Note: the PDK is modified. The flow below ran on ASAP7 with modified .lib files, in which the cells' delays, pin capacitances and power were randomly rescaled. The results are therefore not those of the original ASAP7. The other PDK files (.lef, .gds, wire RC) are unchanged.

--- src/rtl/clkdiv_sched_if.sv ---
// Ratio-change handshake between a configuration master and the clkdiv_sched scheduler.
interface clkdiv_sched_if #(
  parameter int CNT_W = 8
);
  logic             cfg_valid;
  logic [CNT_W-1:0] cfg_div;
  logic             cfg_ready;

  modport master (output cfg_valid, output cfg_div, input  cfg_ready);
  modport slave  (input  cfg_valid, input  cfg_div, output cfg_ready);
endinterface

--- src/rtl/clkdiv_sched.sv ---
// Programmable divide-by-N scheduler: ratio changes take effect only at a period wrap.
// Optional feature: define CLKDIV_STICKY_ERR_EN to make err sticky until the next legal ratio.
module clkdiv_sched #(
  parameter int CNT_W   = 8,
  parameter int DEF_DIV = 2
) (
  input  logic             clk,
  input  logic             reset,
  input  logic             enable,
  clkdiv_sched_if.slave    cfg,
  output logic             div_out,
  output logic             tick,
  output logic             busy,
  output logic [CNT_W-1:0] cur_div,
  output logic             err
);

  typedef enum logic [1:0] {IDLE, RUN, PEND} state_e;

  state_e           state_q, state_d;
  logic [CNT_W-1:0] cnt_q, cnt_d;
  logic [CNT_W-1:0] div_q, div_d;
  logic [CNT_W-1:0] pend_q, pend_d;
  logic             div_out_q, tick_q, busy_q, err_q, err_d;
  logic [CNT_W:0]   half_d;
  logic             acc, acc_legal, acc_illegal, wrap;

  assign cfg.cfg_ready = (state_q != PEND);
  assign acc           = cfg.cfg_valid && cfg.cfg_ready;
  assign acc_legal     = acc && (cfg.cfg_div >= CNT_W'(2));
  assign acc_illegal   = acc && !acc_legal;
  assign wrap          = (state_q != IDLE) && (cnt_q == div_q - CNT_W'(1));

  // NOTE: every signal assigned here gets a default first so no latch is inferred.
  always_comb begin
    state_d = state_q;
    cnt_d   = cnt_q;
    div_d   = div_q;
    pend_d  = pend_q;
    unique case (state_q)
      IDLE: begin
        cnt_d = '0;
        if (acc_legal) div_d = cfg.cfg_div;
        if (enable) state_d = RUN;
      end
      RUN, PEND: begin
        if (wrap) begin
          // A ratio accepted on the wrap cycle itself skips the pending register.
          cnt_d = '0;
          if (state_q == PEND)  div_d = pend_q;
          else if (acc_legal)   div_d = cfg.cfg_div;
          state_d = enable ? RUN : IDLE;
        end else begin
          cnt_d = cnt_q + CNT_W'(1);
          if (acc_legal) begin
            pend_d  = cfg.cfg_div;
            state_d = PEND;
          end
        end
      end
      default: state_d = IDLE;
    endcase
    half_d = ({1'b0, div_d} + (CNT_W+1)'(1)) >> 1;
  end

`ifdef CLKDIV_STICKY_ERR_EN
  assign err_d = acc_illegal ? 1'b1 : (acc_legal ? 1'b0 : err_q);
`else
  assign err_d = acc_illegal;
`endif

  // Outputs are registered from next-state values so they line up with cnt_q/state_q.
  // NOTE: sequential state uses non-blocking assignments only.
  always_ff @(posedge clk or posedge reset) begin
    if (reset) begin
      state_q   <= IDLE;
      cnt_q     <= '0;
      div_q     <= CNT_W'(DEF_DIV);
      pend_q    <= '0;
      div_out_q <= 1'b0;
      tick_q    <= 1'b0;
      busy_q    <= 1'b0;
      err_q     <= 1'b0;
    end else begin
      state_q   <= state_d;
      cnt_q     <= cnt_d;
      div_q     <= div_d;
      pend_q    <= pend_d;
      div_out_q <= (state_d != IDLE) && ({1'b0, cnt_d} < half_d);
      tick_q    <= (state_d != IDLE) && (cnt_d == div_d - CNT_W'(1));
      busy_q    <= (state_d != IDLE);
      err_q     <= err_d;
    end
  end

  assign div_out = div_out_q;
  assign tick    = tick_q;
  assign busy    = busy_q;
  assign cur_div = div_q;
  assign err     = err_q;

endmodule

--- src/flat_wrapper.sv ---
// flat-port wrapper written by rule: the top's interface ports become plain ports
module clkdiv_sched_flat 
#(
  parameter int CNT_W   = 8,
  parameter int DEF_DIV = 2
)
  (clk, reset, enable, div_out, tick, busy, cur_div, err, cfg_cfg_valid, cfg_cfg_div, cfg_cfg_ready);
  clkdiv_sched_if #(.CNT_W(CNT_W)) cfg_i ();
  input  logic clk;
  input  logic reset;
  input  logic enable;
  output logic div_out;
  output logic tick;
  output logic busy;
  output logic [CNT_W-1:0] cur_div;
  output logic err;
  input wire logic [$bits(cfg_i.cfg_valid)-1:0] cfg_cfg_valid;
  input wire logic [$bits(cfg_i.cfg_div)-1:0] cfg_cfg_div;
  output wire logic [$bits(cfg_i.cfg_ready)-1:0] cfg_cfg_ready;
  assign cfg_i.cfg_valid = cfg_cfg_valid;
  assign cfg_i.cfg_div = cfg_cfg_div;
  assign cfg_cfg_ready = cfg_i.cfg_ready;
  clkdiv_sched #(.CNT_W(CNT_W), .DEF_DIV(DEF_DIV)) u_core (.clk(clk), .reset(reset), .enable(enable), .cfg(cfg_i), .div_out(div_out), .tick(tick), .busy(busy), .cur_div(cur_div), .err(err));
endmodule
--- config.mk ---
export PLATFORM = asap7
export DESIGN_NAME = clkdiv_sched_flat
export DESIGN_NICKNAME = d
export VERILOG_FILES = /design/src/rtl/clkdiv_sched_if.sv /design/src/rtl/clkdiv_sched.sv /design/src/flat_wrapper.sv
export SDC_FILE = /design/constraint.sdc
export NUM_CORES = 1
export LEC_CHECK = 0
export ABC_CLOCK_PERIOD_IN_PS = 419
export BUFFER_PORTS_ARGS = -buffer_cell BUFx3_ASAP7_75t_R
export CAP_MARGIN = 0
export CORE_AREA = 1 1 9.8 10
export CORNER = TC
export CTS_CLUSTER_SIZE = 16
export DETAILED_ROUTE_END_ITERATION = 10
export DIE_AREA = 0 0 10.8 11
export PLACE_DENSITY_LB_ADDON = 0.1
export SLEW_MARGIN = 40
export SYNTH_ARGS = -nofsm -noshare
export SYNTH_HDL_FRONTEND = slang
export SYNTH_SLANG_ARGS = --single-unit
export TC_NLDM_LIB_FILES = /design/modified/asap7sc7p5t_AO_RVT_TT_nldm_211120.lib /design/modified/asap7sc7p5t_INVBUF_RVT_TT_nldm_220122.lib /design/modified/asap7sc7p5t_OA_RVT_TT_nldm_211120.lib /design/modified/asap7sc7p5t_SIMPLE_RVT_TT_nldm_211120.lib /design/modified/asap7sc7p5t_SEQ_RVT_TT_nldm_220123.lib
--- constraint.sdc ---
# times in ps, capacitances in fF
create_clock -name clk -period 419 [get_ports clk]
set_input_delay 83.8 -clock clk [delete_from_list [all_inputs] [get_ports clk]]
set_output_delay 83.8 -clock clk [all_outputs]
set_load 1 [all_outputs]
--- asap7_excerpts/config.mk ---
# Some lines of asap7/config.mk
# The design's config.mk overrides what is set with ?=.
export DONT_USE_CELLS          = *x1p*_ASAP7* *xp*_ASAP7*
export DONT_USE_CELLS          += SDF* ICG*
export IO_PLACER_H             ?= M4
export IO_PLACER_V             ?= M5
export MIN_ROUTING_LAYER       ?= M2
export MIN_CLK_ROUTING_LAYER   ?= M4
export MAX_ROUTING_LAYER       ?= M7
--- asap7_excerpts/tech.lef ---
# Some lines of asap7/lef/asap7_tech_1x_201209.lef
LAYER M1
  TYPE ROUTING ;
  DIRECTION VERTICAL ;
  PITCH 0.036 ;
  WIDTH 0.018 ;
END M1
LAYER M2
  TYPE ROUTING ;
  DIRECTION HORIZONTAL ;
  WIDTH 0.018 ;
  PITCH 0.045 0.036 ;
END M2
LAYER M3
  TYPE ROUTING ;
  DIRECTION VERTICAL ;
  PITCH 0.036 ;
  WIDTH 0.018 ;
END M3
LAYER M4
  TYPE ROUTING ;
  DIRECTION HORIZONTAL ;
  PITCH 0.048 ;
  WIDTH 0.024 ;
END M4
LAYER M5
  TYPE ROUTING ;
  DIRECTION VERTICAL ;
  PITCH 0.048 ;
  WIDTH 0.024 ;
END M5
LAYER M6
  TYPE ROUTING ;
  DIRECTION HORIZONTAL ;
  PITCH 0.064 ;
  WIDTH 0.032 ;
END M6
LAYER M7
  TYPE ROUTING ;
  DIRECTION VERTICAL ;
  PITCH 0.064 ;
  WIDTH 0.032 ;
  TYPE ROUTING ;
  DIRECTION VERTICAL ;
END M7
# Some lines of asap7/lef/asap7sc7p5t_28_R_1x_220121a.lef
SITE asap7sc7p5t
  CLASS CORE ;
  SIZE 0.054 BY 0.270 ;
END asap7sc7p5t
--- asap7_excerpts/setRC.tcl ---
# Some lines of asap7/setRC.tcl
# Resistance in kohm and capacitance in fF, per um of wire. Final timing uses extracted values instead.
set_layer_rc -layer M2 -resistance 4.62311E-02 -capacitance 1.84542E-01
set_layer_rc -layer M3 -resistance 3.63251E-02 -capacitance 1.53955E-01
set_layer_rc -layer M4 -resistance 2.03083E-02 -capacitance 1.89434E-01
set_layer_rc -layer M5 -resistance 1.93005E-02 -capacitance 1.71593E-01
set_layer_rc -layer M6 -resistance 1.18619E-02 -capacitance 1.76146E-01
set_layer_rc -layer M7 -resistance 1.25311E-02 -capacitance 1.47030E-01
set_wire_rc -signal -resistance 3.23151E-02 -capacitance 1.73323E-01
set_wire_rc -clock -resistance 5.13971E-02 -capacitance 1.44549E-01
--- asap7_excerpts/modified/cells.lib ---
/* Modified .lib (not the original ASAP7 values) */
/* Excerpt of the modified library that the flow read. It holds, for a selection of cell families,
   the type with the most total area after synthesis. Some cells of the worst setup path after
   synthesis are included. Some of that path's arcs have their delay table, with only the index
   points near the path's slews and loads. Further tables are examples, with their first few index
   points only. Units and nominal conditions, the same in each file, are given once. Other cells,
   attributes and tables are omitted. */
/* /design/modified/asap7sc7p5t_AO_RVT_TT_nldm_211120.lib (modified) */
library (asap7sc7p5t_AO_RVT_TT_nldm_211120) {
  delay_model : table_lookup;
  capacitive_load_unit (1,ff);
  leakage_power_unit : "1pW";
  time_unit : "1ps";
  voltage_unit : "1V";
  input_threshold_pct_fall : 50;
  input_threshold_pct_rise : 50;
  nom_voltage : 0.7;
  output_threshold_pct_fall : 50;
  output_threshold_pct_rise : 50;
  slew_lower_threshold_pct_fall : 10;
  slew_lower_threshold_pct_rise : 10;
  slew_upper_threshold_pct_fall : 90;
  slew_upper_threshold_pct_rise : 90;
  lu_table_template (delay_template_7x7_x1) {
    variable_1 : input_net_transition;
    variable_2 : total_output_net_capacitance;
  }
  cell (AO21x1_ASAP7_75t_R) {
    area : 0.08748;
    leakage_power () {
      value : 133.466;
    }
    pin (Y) {
      direction : output;
      function : "(A1 * A2) + (B)";
      max_capacitance : 46.08;
      timing () {
        related_pin : "A2";
        timing_sense : positive_unate;
        timing_type : combinational;
        cell_rise (delay_template_7x7_x1) {
          index_1 ("80, 160");
          index_2 ("1.44, 2.88, 5.76");
          values ( \
            "22.2337, 26.2203, 33.7939", \
            "27.0372, 31.0538, 38.571" \
          );
        }
      }
    }
    pin (A1) {
      direction : input;
      capacitance : 0.811796;
      rise_capacitance : 0.811796;
      fall_capacitance : 0.799319;
    }
    pin (A2) {
      direction : input;
      capacitance : 0.832229;
      rise_capacitance : 0.832229;
      fall_capacitance : 0.831631;
    }
    pin (B) {
      direction : input;
      capacitance : 0.833276;
      rise_capacitance : 0.824185;
      fall_capacitance : 0.833276;
    }
  }
}
/* /design/modified/asap7sc7p5t_INVBUF_RVT_TT_nldm_220122.lib (modified) */
library (asap7sc7p5t_INVBUF_RVT_TT_nldm_211120) {
  lu_table_template (delay_template_7x7_x1) {
    variable_1 : input_net_transition;
    variable_2 : total_output_net_capacitance;
  }
  cell (BUFx2_ASAP7_75t_R) {
    area : 0.0729;
    leakage_power () {
      value : 244.203;
    }
    pin (Y) {
      direction : output;
      function : "A";
      max_capacitance : 92.16;
      timing () {
        related_pin : "A";
        timing_sense : positive_unate;
        timing_type : combinational;
        cell_rise (delay_template_7x7_x1) {
          index_1 ("5, 10");
          index_2 ("1.44, 2.88");
          values ( \
            "12.6829, 15.1661", \
            "14.0143, 16.4452" \
          );
        }
      }
    }
    pin (A) {
      direction : input;
      capacitance : 0.753333;
      rise_capacitance : 0.753333;
      fall_capacitance : 0.753264;
    }
  }
  cell (INVx1_ASAP7_75t_R) {
    area : 0.04374;
    leakage_power () {
      value : 90.5511;
    }
    pin (Y) {
      direction : output;
      function : "!A";
      max_capacitance : 46.08;
      timing () {
        related_pin : "A";
        timing_sense : negative_unate;
        timing_type : combinational;
        cell_rise (delay_template_7x7_x1) {
          index_1 ("5, 10");
          index_2 ("0.72, 1.44, 2.88");
          values ( \
            "4.76593, 6.79046, 10.7471", \
            "6.00256, 8.01497, 11.9459" \
          );
        }
      }
    }
    pin (A) {
      direction : input;
      capacitance : 0.768711;
      rise_capacitance : 0.768711;
      fall_capacitance : 0.768362;
    }
  }
}
/* /design/modified/asap7sc7p5t_OA_RVT_TT_nldm_211120.lib (modified) */
library (asap7sc7p5t_OA_RVT_TT_nldm_211120) {
  lu_table_template (delay_template_7x7_x1) {
    variable_1 : input_net_transition;
    variable_2 : total_output_net_capacitance;
  }
  power_lut_template (power_template_7x7_x1) {
    variable_1 : input_transition_time;
    variable_2 : total_output_net_capacitance;
  }
  cell (OA21x2_ASAP7_75t_R) {
    area : 0.10206;
    leakage_power () {
      value : 328.971;
    }
    pin (Y) {
      direction : output;
      function : "(A1 * B) + (A2 * B)";
      max_capacitance : 92.16;
      timing () {
        related_pin : "A2";
        timing_sense : positive_unate;
        timing_type : combinational;
        cell_rise (delay_template_7x7_x1) {
          index_1 ("5, 10, 20, 40, 80");
          index_2 ("1.44, 2.88");
          values ( \
            "18.4398, 21.7452", \
            "19.763, 23.0694", \
            "22.5733, 25.91", \
            "27.4121, 30.7945", \
            "33.7697, 37.1778" \
          );
        }
      }
      internal_power () {
        related_pin : "B";
        when : "(!A1 * A2)";
        rise_power (power_template_7x7_x1) {
          index_1 ("5, 10");
          index_2 ("1.44, 2.88, 5.76");
          values ( \
            "0.228271, 0.239302, 0.250494", \
            "0.223404, 0.234103, 0.245581" \
          );
        }
      }
    }
    pin (A1) {
      direction : input;
      capacitance : 0.599059;
      rise_capacitance : 0.590917;
      fall_capacitance : 0.599059;
    }
    pin (A2) {
      direction : input;
      capacitance : 0.631682;
      rise_capacitance : 0.630638;
      fall_capacitance : 0.631682;
    }
    pin (B) {
      direction : input;
      capacitance : 0.618466;
      rise_capacitance : 0.618466;
      fall_capacitance : 0.61032;
    }
  }
}
/* /design/modified/asap7sc7p5t_SIMPLE_RVT_TT_nldm_211120.lib (modified) */
library (asap7sc7p5t_SIMPLE_RVT_TT_nldm_211120) {
  lu_table_template (delay_template_7x7_x1) {
    variable_1 : input_net_transition;
    variable_2 : total_output_net_capacitance;
  }
  power_lut_template (power_template_7x7_x1) {
    variable_1 : input_transition_time;
    variable_2 : total_output_net_capacitance;
  }
  cell (AND2x2_ASAP7_75t_R) {
    area : 0.08748;
    leakage_power () {
      value : 308.559;
    }
    pin (Y) {
      direction : output;
      function : "(A * B)";
      max_capacitance : 92.16;
      timing () {
        related_pin : "A";
        timing_sense : positive_unate;
        timing_type : combinational;
        cell_rise (delay_template_7x7_x1) {
          index_1 ("5, 10, 20");
          index_2 ("1.44, 2.88, 5.76");
          values ( \
            "11.1843, 13.2467, 16.8299", \
            "11.8815, 13.9376, 17.5346", \
            "13.2102, 15.2628, 18.8506" \
          );
        }
      }
    }
    pin (A) {
      direction : input;
      capacitance : 0.676656;
      rise_capacitance : 0.676656;
      fall_capacitance : 0.658144;
    }
    pin (B) {
      direction : input;
      capacitance : 0.736851;
      rise_capacitance : 0.736435;
      fall_capacitance : 0.736851;
    }
  }
  cell (MAJx2_ASAP7_75t_R) {
    area : 0.13122;
    leakage_power () {
      value : 212.372;
    }
    pin (Y) {
      direction : output;
      function : "(A * B) + (A * C) + (B * C)";
      max_capacitance : 92.16;
      timing () {
        related_pin : "A";
        timing_sense : positive_unate;
        timing_type : combinational;
        cell_rise (delay_template_7x7_x1) {
          index_1 ("5, 10, 20");
          index_2 ("1.44, 2.88, 5.76");
          values ( \
            "13.0839, 15.4056, 19.3477", \
            "13.9745, 16.2916, 20.2335", \
            "15.9275, 18.2356, 22.177" \
          );
        }
      }
    }
    pin (A) {
      direction : input;
      capacitance : 0.591642;
      rise_capacitance : 0.591281;
      fall_capacitance : 0.591642;
    }
    pin (B) {
      direction : input;
      capacitance : 1.11643;
      rise_capacitance : 1.10758;
      fall_capacitance : 1.11643;
    }
    pin (C) {
      direction : input;
      capacitance : 0.94942;
      rise_capacitance : 0.94942;
      fall_capacitance : 0.948596;
    }
  }
  cell (NAND2x1_ASAP7_75t_R) {
    area : 0.08748;
    leakage_power () {
      value : 130.467;
    }
    pin (Y) {
      direction : output;
      function : "(!A) + (!B)";
      max_capacitance : 46.08;
    }
    pin (A) {
      direction : input;
      capacitance : 1.22783;
      rise_capacitance : 1.22783;
      fall_capacitance : 1.18292;
    }
    pin (B) {
      direction : input;
      capacitance : 1.22801;
      rise_capacitance : 1.22617;
      fall_capacitance : 1.22801;
    }
  }
  cell (NAND3x1_ASAP7_75t_R) {
    area : 0.16038;
    pin (Y) {
      direction : output;
      function : "(!A) + (!B) + (!C)";
      max_capacitance : 46.08;
      timing () {
        related_pin : "C";
        timing_sense : negative_unate;
        timing_type : combinational;
        cell_rise (delay_template_7x7_x1) {
          index_1 ("10, 20");
          index_2 ("5.76, 11.52, 23.04");
          values ( \
            "35.8642, 58.3505, 103.053", \
            "39.4859, 61.9089, 106.587" \
          );
        }
      }
    }
    pin (A) {
      direction : input;
      capacitance : 1.60404;
      rise_capacitance : 1.60269;
      fall_capacitance : 1.60404;
    }
    pin (B) {
      direction : input;
      capacitance : 1.56281;
      rise_capacitance : 1.56281;
      fall_capacitance : 1.49689;
    }
    pin (C) {
      direction : input;
      capacitance : 1.49792;
      rise_capacitance : 1.49792;
      fall_capacitance : 1.42578;
    }
  }
  cell (NOR2x1_ASAP7_75t_R) {
    area : 0.08748;
    leakage_power () {
      value : 96.8341;
    }
    pin (Y) {
      direction : output;
      function : "(!A * !B)";
      max_capacitance : 46.08;
      timing () {
        related_pin : "B";
        timing_sense : negative_unate;
        timing_type : combinational;
        cell_rise (delay_template_7x7_x1) {
          index_1 ("10, 20, 40");
          index_2 ("1.44, 2.88");
          values ( \
            "13.2386, 19.1073", \
            "16.4582, 22.4879", \
            "21.2305, 28.975" \
          );
        }
      }
    }
    pin (A) {
      direction : input;
      capacitance : 1.17159;
      rise_capacitance : 1.12758;
      fall_capacitance : 1.17159;
    }
    pin (B) {
      direction : input;
      capacitance : 1.1901;
      rise_capacitance : 1.1901;
      fall_capacitance : 1.18721;
    }
  }
  cell (OR2x4_ASAP7_75t_R) {
    area : 0.11664;
    pin (Y) {
      direction : output;
      function : "(A) + (B)";
      max_capacitance : 184.32;
      timing () {
        related_pin : "B";
        timing_sense : positive_unate;
        timing_type : combinational;
        cell_rise (delay_template_7x7_x1) {
          index_1 ("10, 20, 40");
          index_2 ("2.88, 5.76");
          values ( \
            "17.4427, 20.0343", \
            "19.7921, 22.3603", \
            "24.2545, 26.7888" \
          );
        }
      }
    }
    pin (A) {
      direction : input;
      capacitance : 0.636832;
      rise_capacitance : 0.621448;
      fall_capacitance : 0.636832;
    }
    pin (B) {
      direction : input;
      capacitance : 0.655141;
      rise_capacitance : 0.655141;
      fall_capacitance : 0.654869;
    }
  }
  cell (OR3x1_ASAP7_75t_R) {
    area : 0.08748;
    leakage_power () {
      value : 170.901;
    }
    pin (Y) {
      direction : output;
      function : "(A) + (B) + (C)";
      max_capacitance : 46.08;
    }
    pin (A) {
      direction : input;
      capacitance : 0.745301;
      rise_capacitance : 0.745301;
      fall_capacitance : 0.742659;
    }
    pin (B) {
      direction : input;
      capacitance : 0.696858;
      rise_capacitance : 0.682596;
      fall_capacitance : 0.696858;
    }
    pin (C) {
      direction : input;
      capacitance : 0.697218;
      rise_capacitance : 0.681626;
      fall_capacitance : 0.697218;
    }
  }
  cell (TIEHIx1_ASAP7_75t_R) {
    area : 0.04374;
    leakage_power () {
      value : 1.34155;
    }
    pin (H) {
      direction : output;
      function : "1";
    }
  }
  cell (XNOR2x2_ASAP7_75t_R) {
    area : 0.16038;
    leakage_power () {
      value : 442.324;
    }
    pin (Y) {
      direction : output;
      function : "(A * B) + (!A * !B)";
      max_capacitance : 92.16;
      timing () {
        related_pin : "A";
        timing_sense : positive_unate;
        timing_type : combinational;
        when : "B";
        cell_rise (delay_template_7x7_x1) {
          index_1 ("5, 10, 20");
          index_2 ("1.44, 2.88");
          values ( \
            "16.5346, 19.3251", \
            "17.4064, 20.1965", \
            "19.1039, 21.8848" \
          );
        }
      }
      internal_power () {
        related_pin : "B";
        when : "!A";
        rise_power (power_template_7x7_x1) {
          index_1 ("5, 10");
          index_2 ("1.44, 2.88, 5.76");
          values ( \
            "0.700258, 0.711466, 0.72248", \
            "0.694597, 0.70534, 0.715951" \
          );
        }
      }
    }
    pin (A) {
      direction : input;
      capacitance : 1.2839;
      rise_capacitance : 1.27828;
      fall_capacitance : 1.2839;
    }
    pin (B) {
      direction : input;
      capacitance : 1.24126;
      rise_capacitance : 1.24126;
      fall_capacitance : 1.10322;
    }
  }
}
/* /design/modified/asap7sc7p5t_SEQ_RVT_TT_nldm_220123.lib (modified) */
library (asap7sc7p5t_SEQ_RVT_TT_nldm_220123) {
  lu_table_template (delay_template_7x7) {
    variable_1 : input_net_transition;
    variable_2 : total_output_net_capacitance;
  }
  power_lut_template (passive_power_template_7x1) {
    variable_1 : input_transition_time;
  }
  cell (DFFASRHQNx1_ASAP7_75t_R) {
    area : 0.37908;
    leakage_power () {
      value : 605.966;
    }
    pin (QN) {
      direction : output;
      function : "IQN";
      max_capacitance : 46.08;
      timing () {
        related_pin : "CLK";
        timing_sense : non_unate;
        timing_type : rising_edge;
        cell_rise (delay_template_7x7) {
          index_1 ("5, 10, 20");
          index_2 ("0.72, 1.44, 2.88");
          values ( \
            "42.5674, 46.8723, 53.9513", \
            "43.9989, 48.3023, 55.3862", \
            "46.7839, 51.1017, 58.1779" \
          );
        }
      }
    }
    pin (CLK) {
      direction : input;
      capacitance : 0.680462;
      rise_capacitance : 0.680462;
      fall_capacitance : 0.677811;
      internal_power () {
        when : "(!D * !RESETN * !SETN * !QN)";
        rise_power (passive_power_template_7x1) {
          index_1 ("5, 10, 20");
          values ( \
            "0.272354, 0.26939, 0.264413" \
          );
        }
      }
    }
    pin (D) {
      direction : input;
      capacitance : 0.825668;
      rise_capacitance : 0.825668;
      fall_capacitance : 0.82137;
    }
    pin (RESETN) {
      direction : input;
      capacitance : 1.08749;
      rise_capacitance : 1.08749;
      fall_capacitance : 1.08387;
    }
    pin (SETN) {
      direction : input;
      capacitance : 1.58679;
      rise_capacitance : 1.58354;
      fall_capacitance : 1.58679;
    }
    ff (IQN,IQNN) {
      clear : "!SETN";
      clocked_on : "CLK";
      next_state : "!D";
      preset : "!RESETN";
    }
  }
}
(results with the modified .lib)
---- Word level (Yosys, flattened, before mapping) ----
Cells that the tools add are included.
word-level totals
  flip-flop bits (word level) ............. 30
  latch bits .............................. 0
  RAM bits ................................ 0
  bits in read-only memories .............. 0
  input bits .............................. 12
  output and inout port bits .............. 13
  logic and storage cells ................. 43
  memories kept ........................... 0
cells by class
  add/subtract/negate cells ............... 4
  $mul .................................... 0
  div/mod/pow operators ................... 0
  order comparisons ....................... 2
  eq/ne operators ......................... 5
  shift operators ......................... 0
  mux-type cells .......................... 11
  bitwise gates (word level) .............. 1
  reduce and logical (&&, ||, !) cells .... 12
operators with widths
  cell                   count
  $mux W8                4
  $pmux W8 S2            2
  $eq A8 B8 Y1           2
  $sub A8 B1 Y8 const B  2
  $add A8 B1 Y9 const B  1
  $add A8 B1 Y8 const B  1
  $ge A8 B2 Y1 const B   1
  $lt A8 B8 Y1           1
  $logic_and A1 B1 Y1    6
  $mux W2                3
  $pmux W2 S2            1
  $reduce_bool A2 Y1     2
  $reduce_and A3 Y1      1
  $eq A2 B1 Y1 const B   1
  $eq A2 B2 Y1 const B   1
  $logic_not A2 Y1       1
  $ne A2 B2 Y1 const B   1
  $reduce_or A2 Y1       1
  $logic_not A1 Y1       1
  $mux W1                1
  $not A1 Y1             1

---- Longest topological paths before layout ----
  depth after elaboration ................. 10
  depth in mapped cells ................... 14
  depth with buffers taken out ............ 14

---- Worst setup path before layout ----
No wires, ideal clock.
  kind .................................... input to register
  start point ............................. in cfg_cfg_div[4]
  end point ............................... reg u_core.div_out_q, in the netlist u_core.div_out
  library setup time ...................... 16.2 ps
  arrival ................................. 402.7 ps
  data required time ...................... 402.8 ps
  setup slack ............................. 0.1 ps
  stages .................................. 12
  buffers on the path ..................... 0
  cell sequence ........................... OR4x1 -> OR2x2 -> NAND3x1 -> AO21x1 -> OR2x4 -> AO32x1 -> AOI221x1 -> OR5x2 -> NOR2x1 -> OA21x2 -> OA21x2 -> OA211x2
between the ends
  word-level cells in the longest chain between the ends .. 9
  elaborated cells between the ends (all ways) .. 13
  classes of those cells .................. add/sub: 1; order compare: 2; mux: 7; reduce/logical: 3
ends and longest elaborated chain
  item                   line                                    source
  start, declared        flat_wrapper.sv:18                      input wire logic [$bits(cfg_i.cfg_div)-1:0] cfg_cfg_div;
  $ge A8 B2 Y1           clkdiv_sched.sv:30                      assign acc_legal = acc && (cfg.cfg_div >= CNT_W'(2));
  $logic_and A1 B1 Y1    clkdiv_sched.sv:30
  $mux W8                clkdiv_sched.sv:43, clkdiv_sched.sv:51
  $mux W8                clkdiv_sched.sv:50                      if (state_q == PEND) div_d = pend_q;
  $mux W8                clkdiv_sched.sv:47                      if (wrap) begin
  $pmux W8 S2            clkdiv_sched.sv:40                      unique case (state_q)
  $add A8 B1 Y9          clkdiv_sched.sv:63                      half_d = ({1'b0, div_d} + (CNT_W+1)'(1)) >> 1;
  $lt A8 B8 Y1           clkdiv_sched.sv:89                      div_out_q <= (state_d != IDLE) && ({1'b0, cnt_d} < half_d);
  $logic_and A1 B1 Y1 *  clkdiv_sched.sv:89
  end signal, assigned   clkdiv_sched.sv:89
  end, declared          clkdiv_sched.sv:24                      logic div_out_q, tick_q, busy_q, err_q, err_d;
Every way passes the cells marked *; elsewhere a longest branch is shown, timed or not.
A chain may end at the register's enable or synchronous reset.

---- Worst setup path in the final report ----
  start point ............................. reg u_core.div_q[0], in the netlist u_core.cur_div[0]
  end point ............................... reg u_core.tick_q, in the netlist u_core.tick
between the ends
  elaborated cells between the ends (all ways) .. 15
  classes of those cells .................. add/sub: 2; eq/ne: 2; mux: 8; reduce/logical: 3
RTL lines
  item                       line                source
  start, declared            clkdiv_sched.sv:22  logic [CNT_W-1:0] div_q, div_d;
  start signal, assigned     clkdiv_sched.sv:78  div_q <= CNT_W'(DEF_DIV);
  start signal, assigned     clkdiv_sched.sv:87  div_q <= div_d;
  $sub A8 B1 Y8              clkdiv_sched.sv:32  assign wrap = (state_q != IDLE) && (cnt_q == div_q - CNT_W'(1));
  $eq A8 B8 Y1               clkdiv_sched.sv:32
  $logic_and A1 B1 Y1        clkdiv_sched.sv:32
  $mux W8                    clkdiv_sched.sv:47
  $pmux W8 S2                clkdiv_sched.sv:40
  named net u_core.cnt_d[2]  clkdiv_sched.sv:21  logic [CNT_W-1:0] cnt_q, cnt_d;
  $eq A8 B8 Y1               clkdiv_sched.sv:90  tick_q <= (state_d != IDLE) && (cnt_d == div_d - CNT_W'(1));
  $logic_and A1 B1 Y1        clkdiv_sched.sv:90
  end signal, assigned       clkdiv_sched.sv:90
  end, declared              clkdiv_sched.sv:24
The timed path passes the listed nets, and every way through them passes these cells.

---- Use of the excerpt's cells after synthesis ----
cells by type
  cell type                      count  total area (um^2)
  DFFASRHQNx1                    30     11.372
  OA21x2                         25     2.552
  XNOR2x2                        13     2.085
  AND2x2                         22     1.925
  NAND2x1                        19     1.662
  OR3x1                          19     1.662
  INVx1                          34     1.487
  NOR2x1                         13     1.137
  AO21x1                         12     1.050
  BUFx2                          8      0.583
  MAJx2                          2      0.262
  NAND3x1                        1      0.160
  OR2x4                          1      0.117
  TIEHIx1                        1      0.044
  types not in the excerpt (36)  112    14.595
  all cells                      312    40.693

---- Worst setup path after synthesis, arc by arc ----
No wires, ideal clock.
launch
  kind .................................... input to register
  input arrival ........................... 83.8 ps
arc by arc
  cell type  pins     transitions   slew at the input (ps)  load (fF)  cell delay (ps)
  OR4x1      D to Y   fall to fall  0.0                     1.55       27.0
  OR2x2      A to Y   fall to fall  13.3                    2.61       19.0
  NAND3x1    C to Y   fall to rise  10.1                    8.18       45.4
  AO21x1     A2 to Y  rise to rise  82.8                    2.08       24.2
  OR2x4      B to Y   rise to rise  15.4                    0.61       16.7
  AO32x1     A2 to Y  rise to rise  6.2                     1.27       16.7
  AOI221x1   B1 to Y  rise to fall  11.9                    8.08       37.4
  OR5x2      C to Y   fall to fall  72.5                    5.00       51.8
  NOR2x1     B to Y   fall to rise  22.7                    1.83       18.8
  OA21x2     A2 to Y  rise to rise  24.2                    0.63       21.7
  OA21x2     A2 to Y  rise to rise  8.3                     0.44       17.0
  OA211x2    C to Y   rise to rise  7.2                     0.83       23.3
at the end point
  arrival ................................. 402.7 ps
  data required time ...................... 402.8 ps
  setup slack ............................. 0.1 ps

(results with the modified .lib)
==> results_dict.tcl <==
set metrics [dict create \
    cts_buffers 5 \
    synth.avg_cell_area_um2 0.1304 \
    crit_type "register to register" \
    coreArea_um2 77.94 \
    cts-root-buf "BUFx2" \
    synth_compound_area_frac 0.2891 \
    hold_buffers 0 \
    setup_viol 0 \
    io_buffers 24 \
    p_seq_frac 0.498 \
    drtPass1Iterations 4 \
    grt_first_pass_wirelength_um 1434 \
    cts_resized 0 \
    worstPathRequired_ps 447 \
    yosys.area.top_type "DFFASRHQNx1" \
    switching_share 0.3418 \
    status "finished, final reports clean" \
    route.detailed.drc 0 \
    grt_max_degree 22 \
    cts.path.max_buffers 2 \
    fp.dieH_um 11 \
    rsz0062_at_grt "false" \
    hp-class "input pin to register" \
    setup_tns_ps 0 \
    postSynthCellCount 312 \
    routed_wl_um 892 \
    fin_skew_ps 4.260 \
    fin_crit_sh 0.9769 \
    yosys_warnings 1 \
    insertion_delay_ps 41 \
    hold_slack_ps 53.34 \
    grt_pass1_vias 2954 \
    synth_simple_gate_area_frac 0.2716 \
    clkPwrFrac 0.425 \
    nets 399 \
    ios 25 \
    synthFlopType "DFFASRHQNx1" \
    pwr-share-comb 0.077 \
    post-place-cells 444 \
    ant_nets 0 \
    synth_top_area_frac 0.2795 \
    final_cell_mix "51 x BUFx3, 34 x INVx1, 30 x DFFASRHQNx1, 30 x TIEHIx1, 25 x OA21x2" \
    slowest_stage "DFFASRHQNx1" \
    layout_setup_ws_ps 9.698 \
    final_common_cell "BUFx3" \
    drv_cap 0 \
    critPathLaunchType "register" \
    fp.dieW_um 10.80 \
    power.density_nw_per_um2 2719 \
    worstReg2RegStart "u_core.cur_div[0]" \
    slew_headroom 0.4296 \
    dp_hpwl_um 709.1 \
    drive_above_1_share 0.4275 \
    clkTransAtPathRegs_ps 27 \
    drt_iter0_drc 113 \
    arrival_ps 437 \
    fmax_ghz 2.443 \
    wl_per_cell_um 1.973 \
    ys_ff_latch 30 \
    crit_path_frequent_cell "OA21x2" \
    startpoint "u_core.cur_div[0]" \
    cts.sinks 30 \
    synth_fa_ha_area_frac 0.01003 \
    overflow 0 \
    viasPerCell 7.199 \
    p_sw_mw 0.04436 \
    synth_area_leaders "DFFASRHQNx1 28%, OA21x2 6.3%, XNOR2x2 5.1%" \
    rows 33 \
    synth.distinct_cells 50 \
    yosysSeqAreaShare 0.2795 \
    cp_cell_sequence "AND4x2 > XNOR2x2 > OR3x2 > AOI211x1 > BUFx3 > AO21x1 > OA21x2 > OAI22x1 > XNOR2x1 > OA21x2 > NOR2x1 > OA211x2 > OA221x2" \
    preCtsSetupSlack_ps 4.356 \
    gp_congestion 0.6130 \
    min_from "enable" \
    diodes 0 \
    synthXorXnorAreaFrac 0.07202 \
    synth-async-reset-ratio 1.000 \
    period_minus_slack_ps 409.3 \
    slowest_delay_ps 70 \
    syn_to_final_growth_pct 17.30 \
    vias 3254 \
    tightest_slew_ps 182.5 \
    internal-power_mw 0.08534 \
    cts_tree "built" \
    htree_levels 2 \
    syn_area_um2 40.69 \
    groute.usage.overall 0.09520 \
    fin_cells 452 \
    critPathBufInv 1 \
    crit_family "compound AO/OA/AOI/OAI gates" \
    max-vdd-ir-drop_uv 1033 \
    drv_slew 0 \
    endpoint_kind "register" \
    cts_setup_buffers 0 \
    hold_viol 0 \
    p_leak_nw 90.23 \
    die-area_um2 118.8 \
    critPathMaxFanout 7 \
    synth_comb_area_leader "compound AO/OA/AOI/OAI gates" \
    start_util 0.5221 \
]
worst paths after layout:
check                                         end  slack, ps  depth (start not counted)
worst max-delay path                  u_core.tick         10                         13
worst min-delay path            u_core.state_q[0]         53                          2
worst max register to register        u_core.tick         10                         13
worst min register to register   u_core.pend_q[5]         62                          2
max in group asynchronous         u_core.cnt_q[5]        261                          3
min in group asynchronous        u_core.pend_q[6]         81                          2
registers in the layout, indices dropped and copies added (netlist names):
signal and count:
u_core.cnt_q 8, u_core.cur_div 8, u_core.pend_q 8, u_core.state_q 2, u_core.busy 1, u_core.div_out 1, u_core.err 1, u_core.tick 1
worst reg2reg max path, stage by stage, from the launching register on:
cell and delay [ps]:
DFFASRHQNx1 70, AND4x2 31, XNOR2x2 28, OR3x2 26, AOI211x1 29, BUFx3 23, AO21x1 32, OA21x2 30
OAI22x1 27, XNOR2x1 24, OA21x2 23, NOR2x1 10, OA211x2 24, OA221x2 19
cell usage after synthesis, types with 3 or more instances:
library cell	instances
INVx1	34
DFFASRHQNx1	30
OA21x2	25
AND2x2	22
NAND2x1	19
OR3x1	19
NOR2x1	13
XNOR2x2	13
AO21x1	12
OR4x1	11
OR2x2	9
BUFx2	8
AND3x1	7
AOI21x1	7
OA211x2	7
AO32x1	6
AOI221x1	5
OAI21x1	5
OAI22x1	5
AO211x2	4
AO221x1	4
BUFx6f	4
AND4x1	3
INVx2	3
OA22x2	3
XNOR2x1	3
through the flow:
stage                     utilization  power (mW)  area (um^2)
after floorplan                     -     0.07225        41.96
after global placement         0.6040     0.07666        47.08
after detailed placement       0.6040     0.07668        47.08
after CTS                      0.6102      0.1304        47.56
after global routing           0.6124      0.1339        47.73
final                          0.6124      0.1298        47.73
kinds of logic (layout without fill, tap and decap cells):
family,after synthesis,in the layout
AO/OA/AOI/OAI,92,92
other,1,30
XOR/XNOR,18,18
AND/OR/NAND/NOR,116,116
flip-flops,30,30
adder cells (fa/ha/maj),3,3
buffers and inverters,52,97
per-layer routing:
layer	routed length (um)	track usage	up-vias
M6	0	0	0
M2	331	0.2177	1823
M7	0	0	-
M4	76	0.01611	22
M1	-	-	1230
M5	20	0.02414	0
M3	463	0.2025	179
power by group through the flow:
| stage | Sequential (mW) | Clock (mW) | Combinational (mW) |
|---|---|---|---|
| after floorplan | 0.0668 | 0 | 0.00543 |
| after global placement | 0.0668 | 0 | 0.00987 |
| after detailed placement | 0.0668 | 0 | 0.00989 |
| after CTS | 0.0646 | 0.0559 | 0.00991 |
| after global routing | 0.0646 | 0.0587 | 0.0106 |
| final | 0.0646 | 0.0552 | 0.00997 |
area by class of cell:
| class | instances | area, um^2 |
|---|---|---|
| well taps | 66 | 1.925 |
| multi-input cells | 229 | 26.16 |
| flip-flops and latches | 30 | 11.37 |
| clock buffers | 6 | 0.4811 |
| inverters | 38 | 1.735 |
| fillers | 459 | 30.21 |
| tie cells | 30 | 1.312 |
| repair buffers | 53 | 4.753 |
Note: power is estimated with default switching activity, not from simulation.
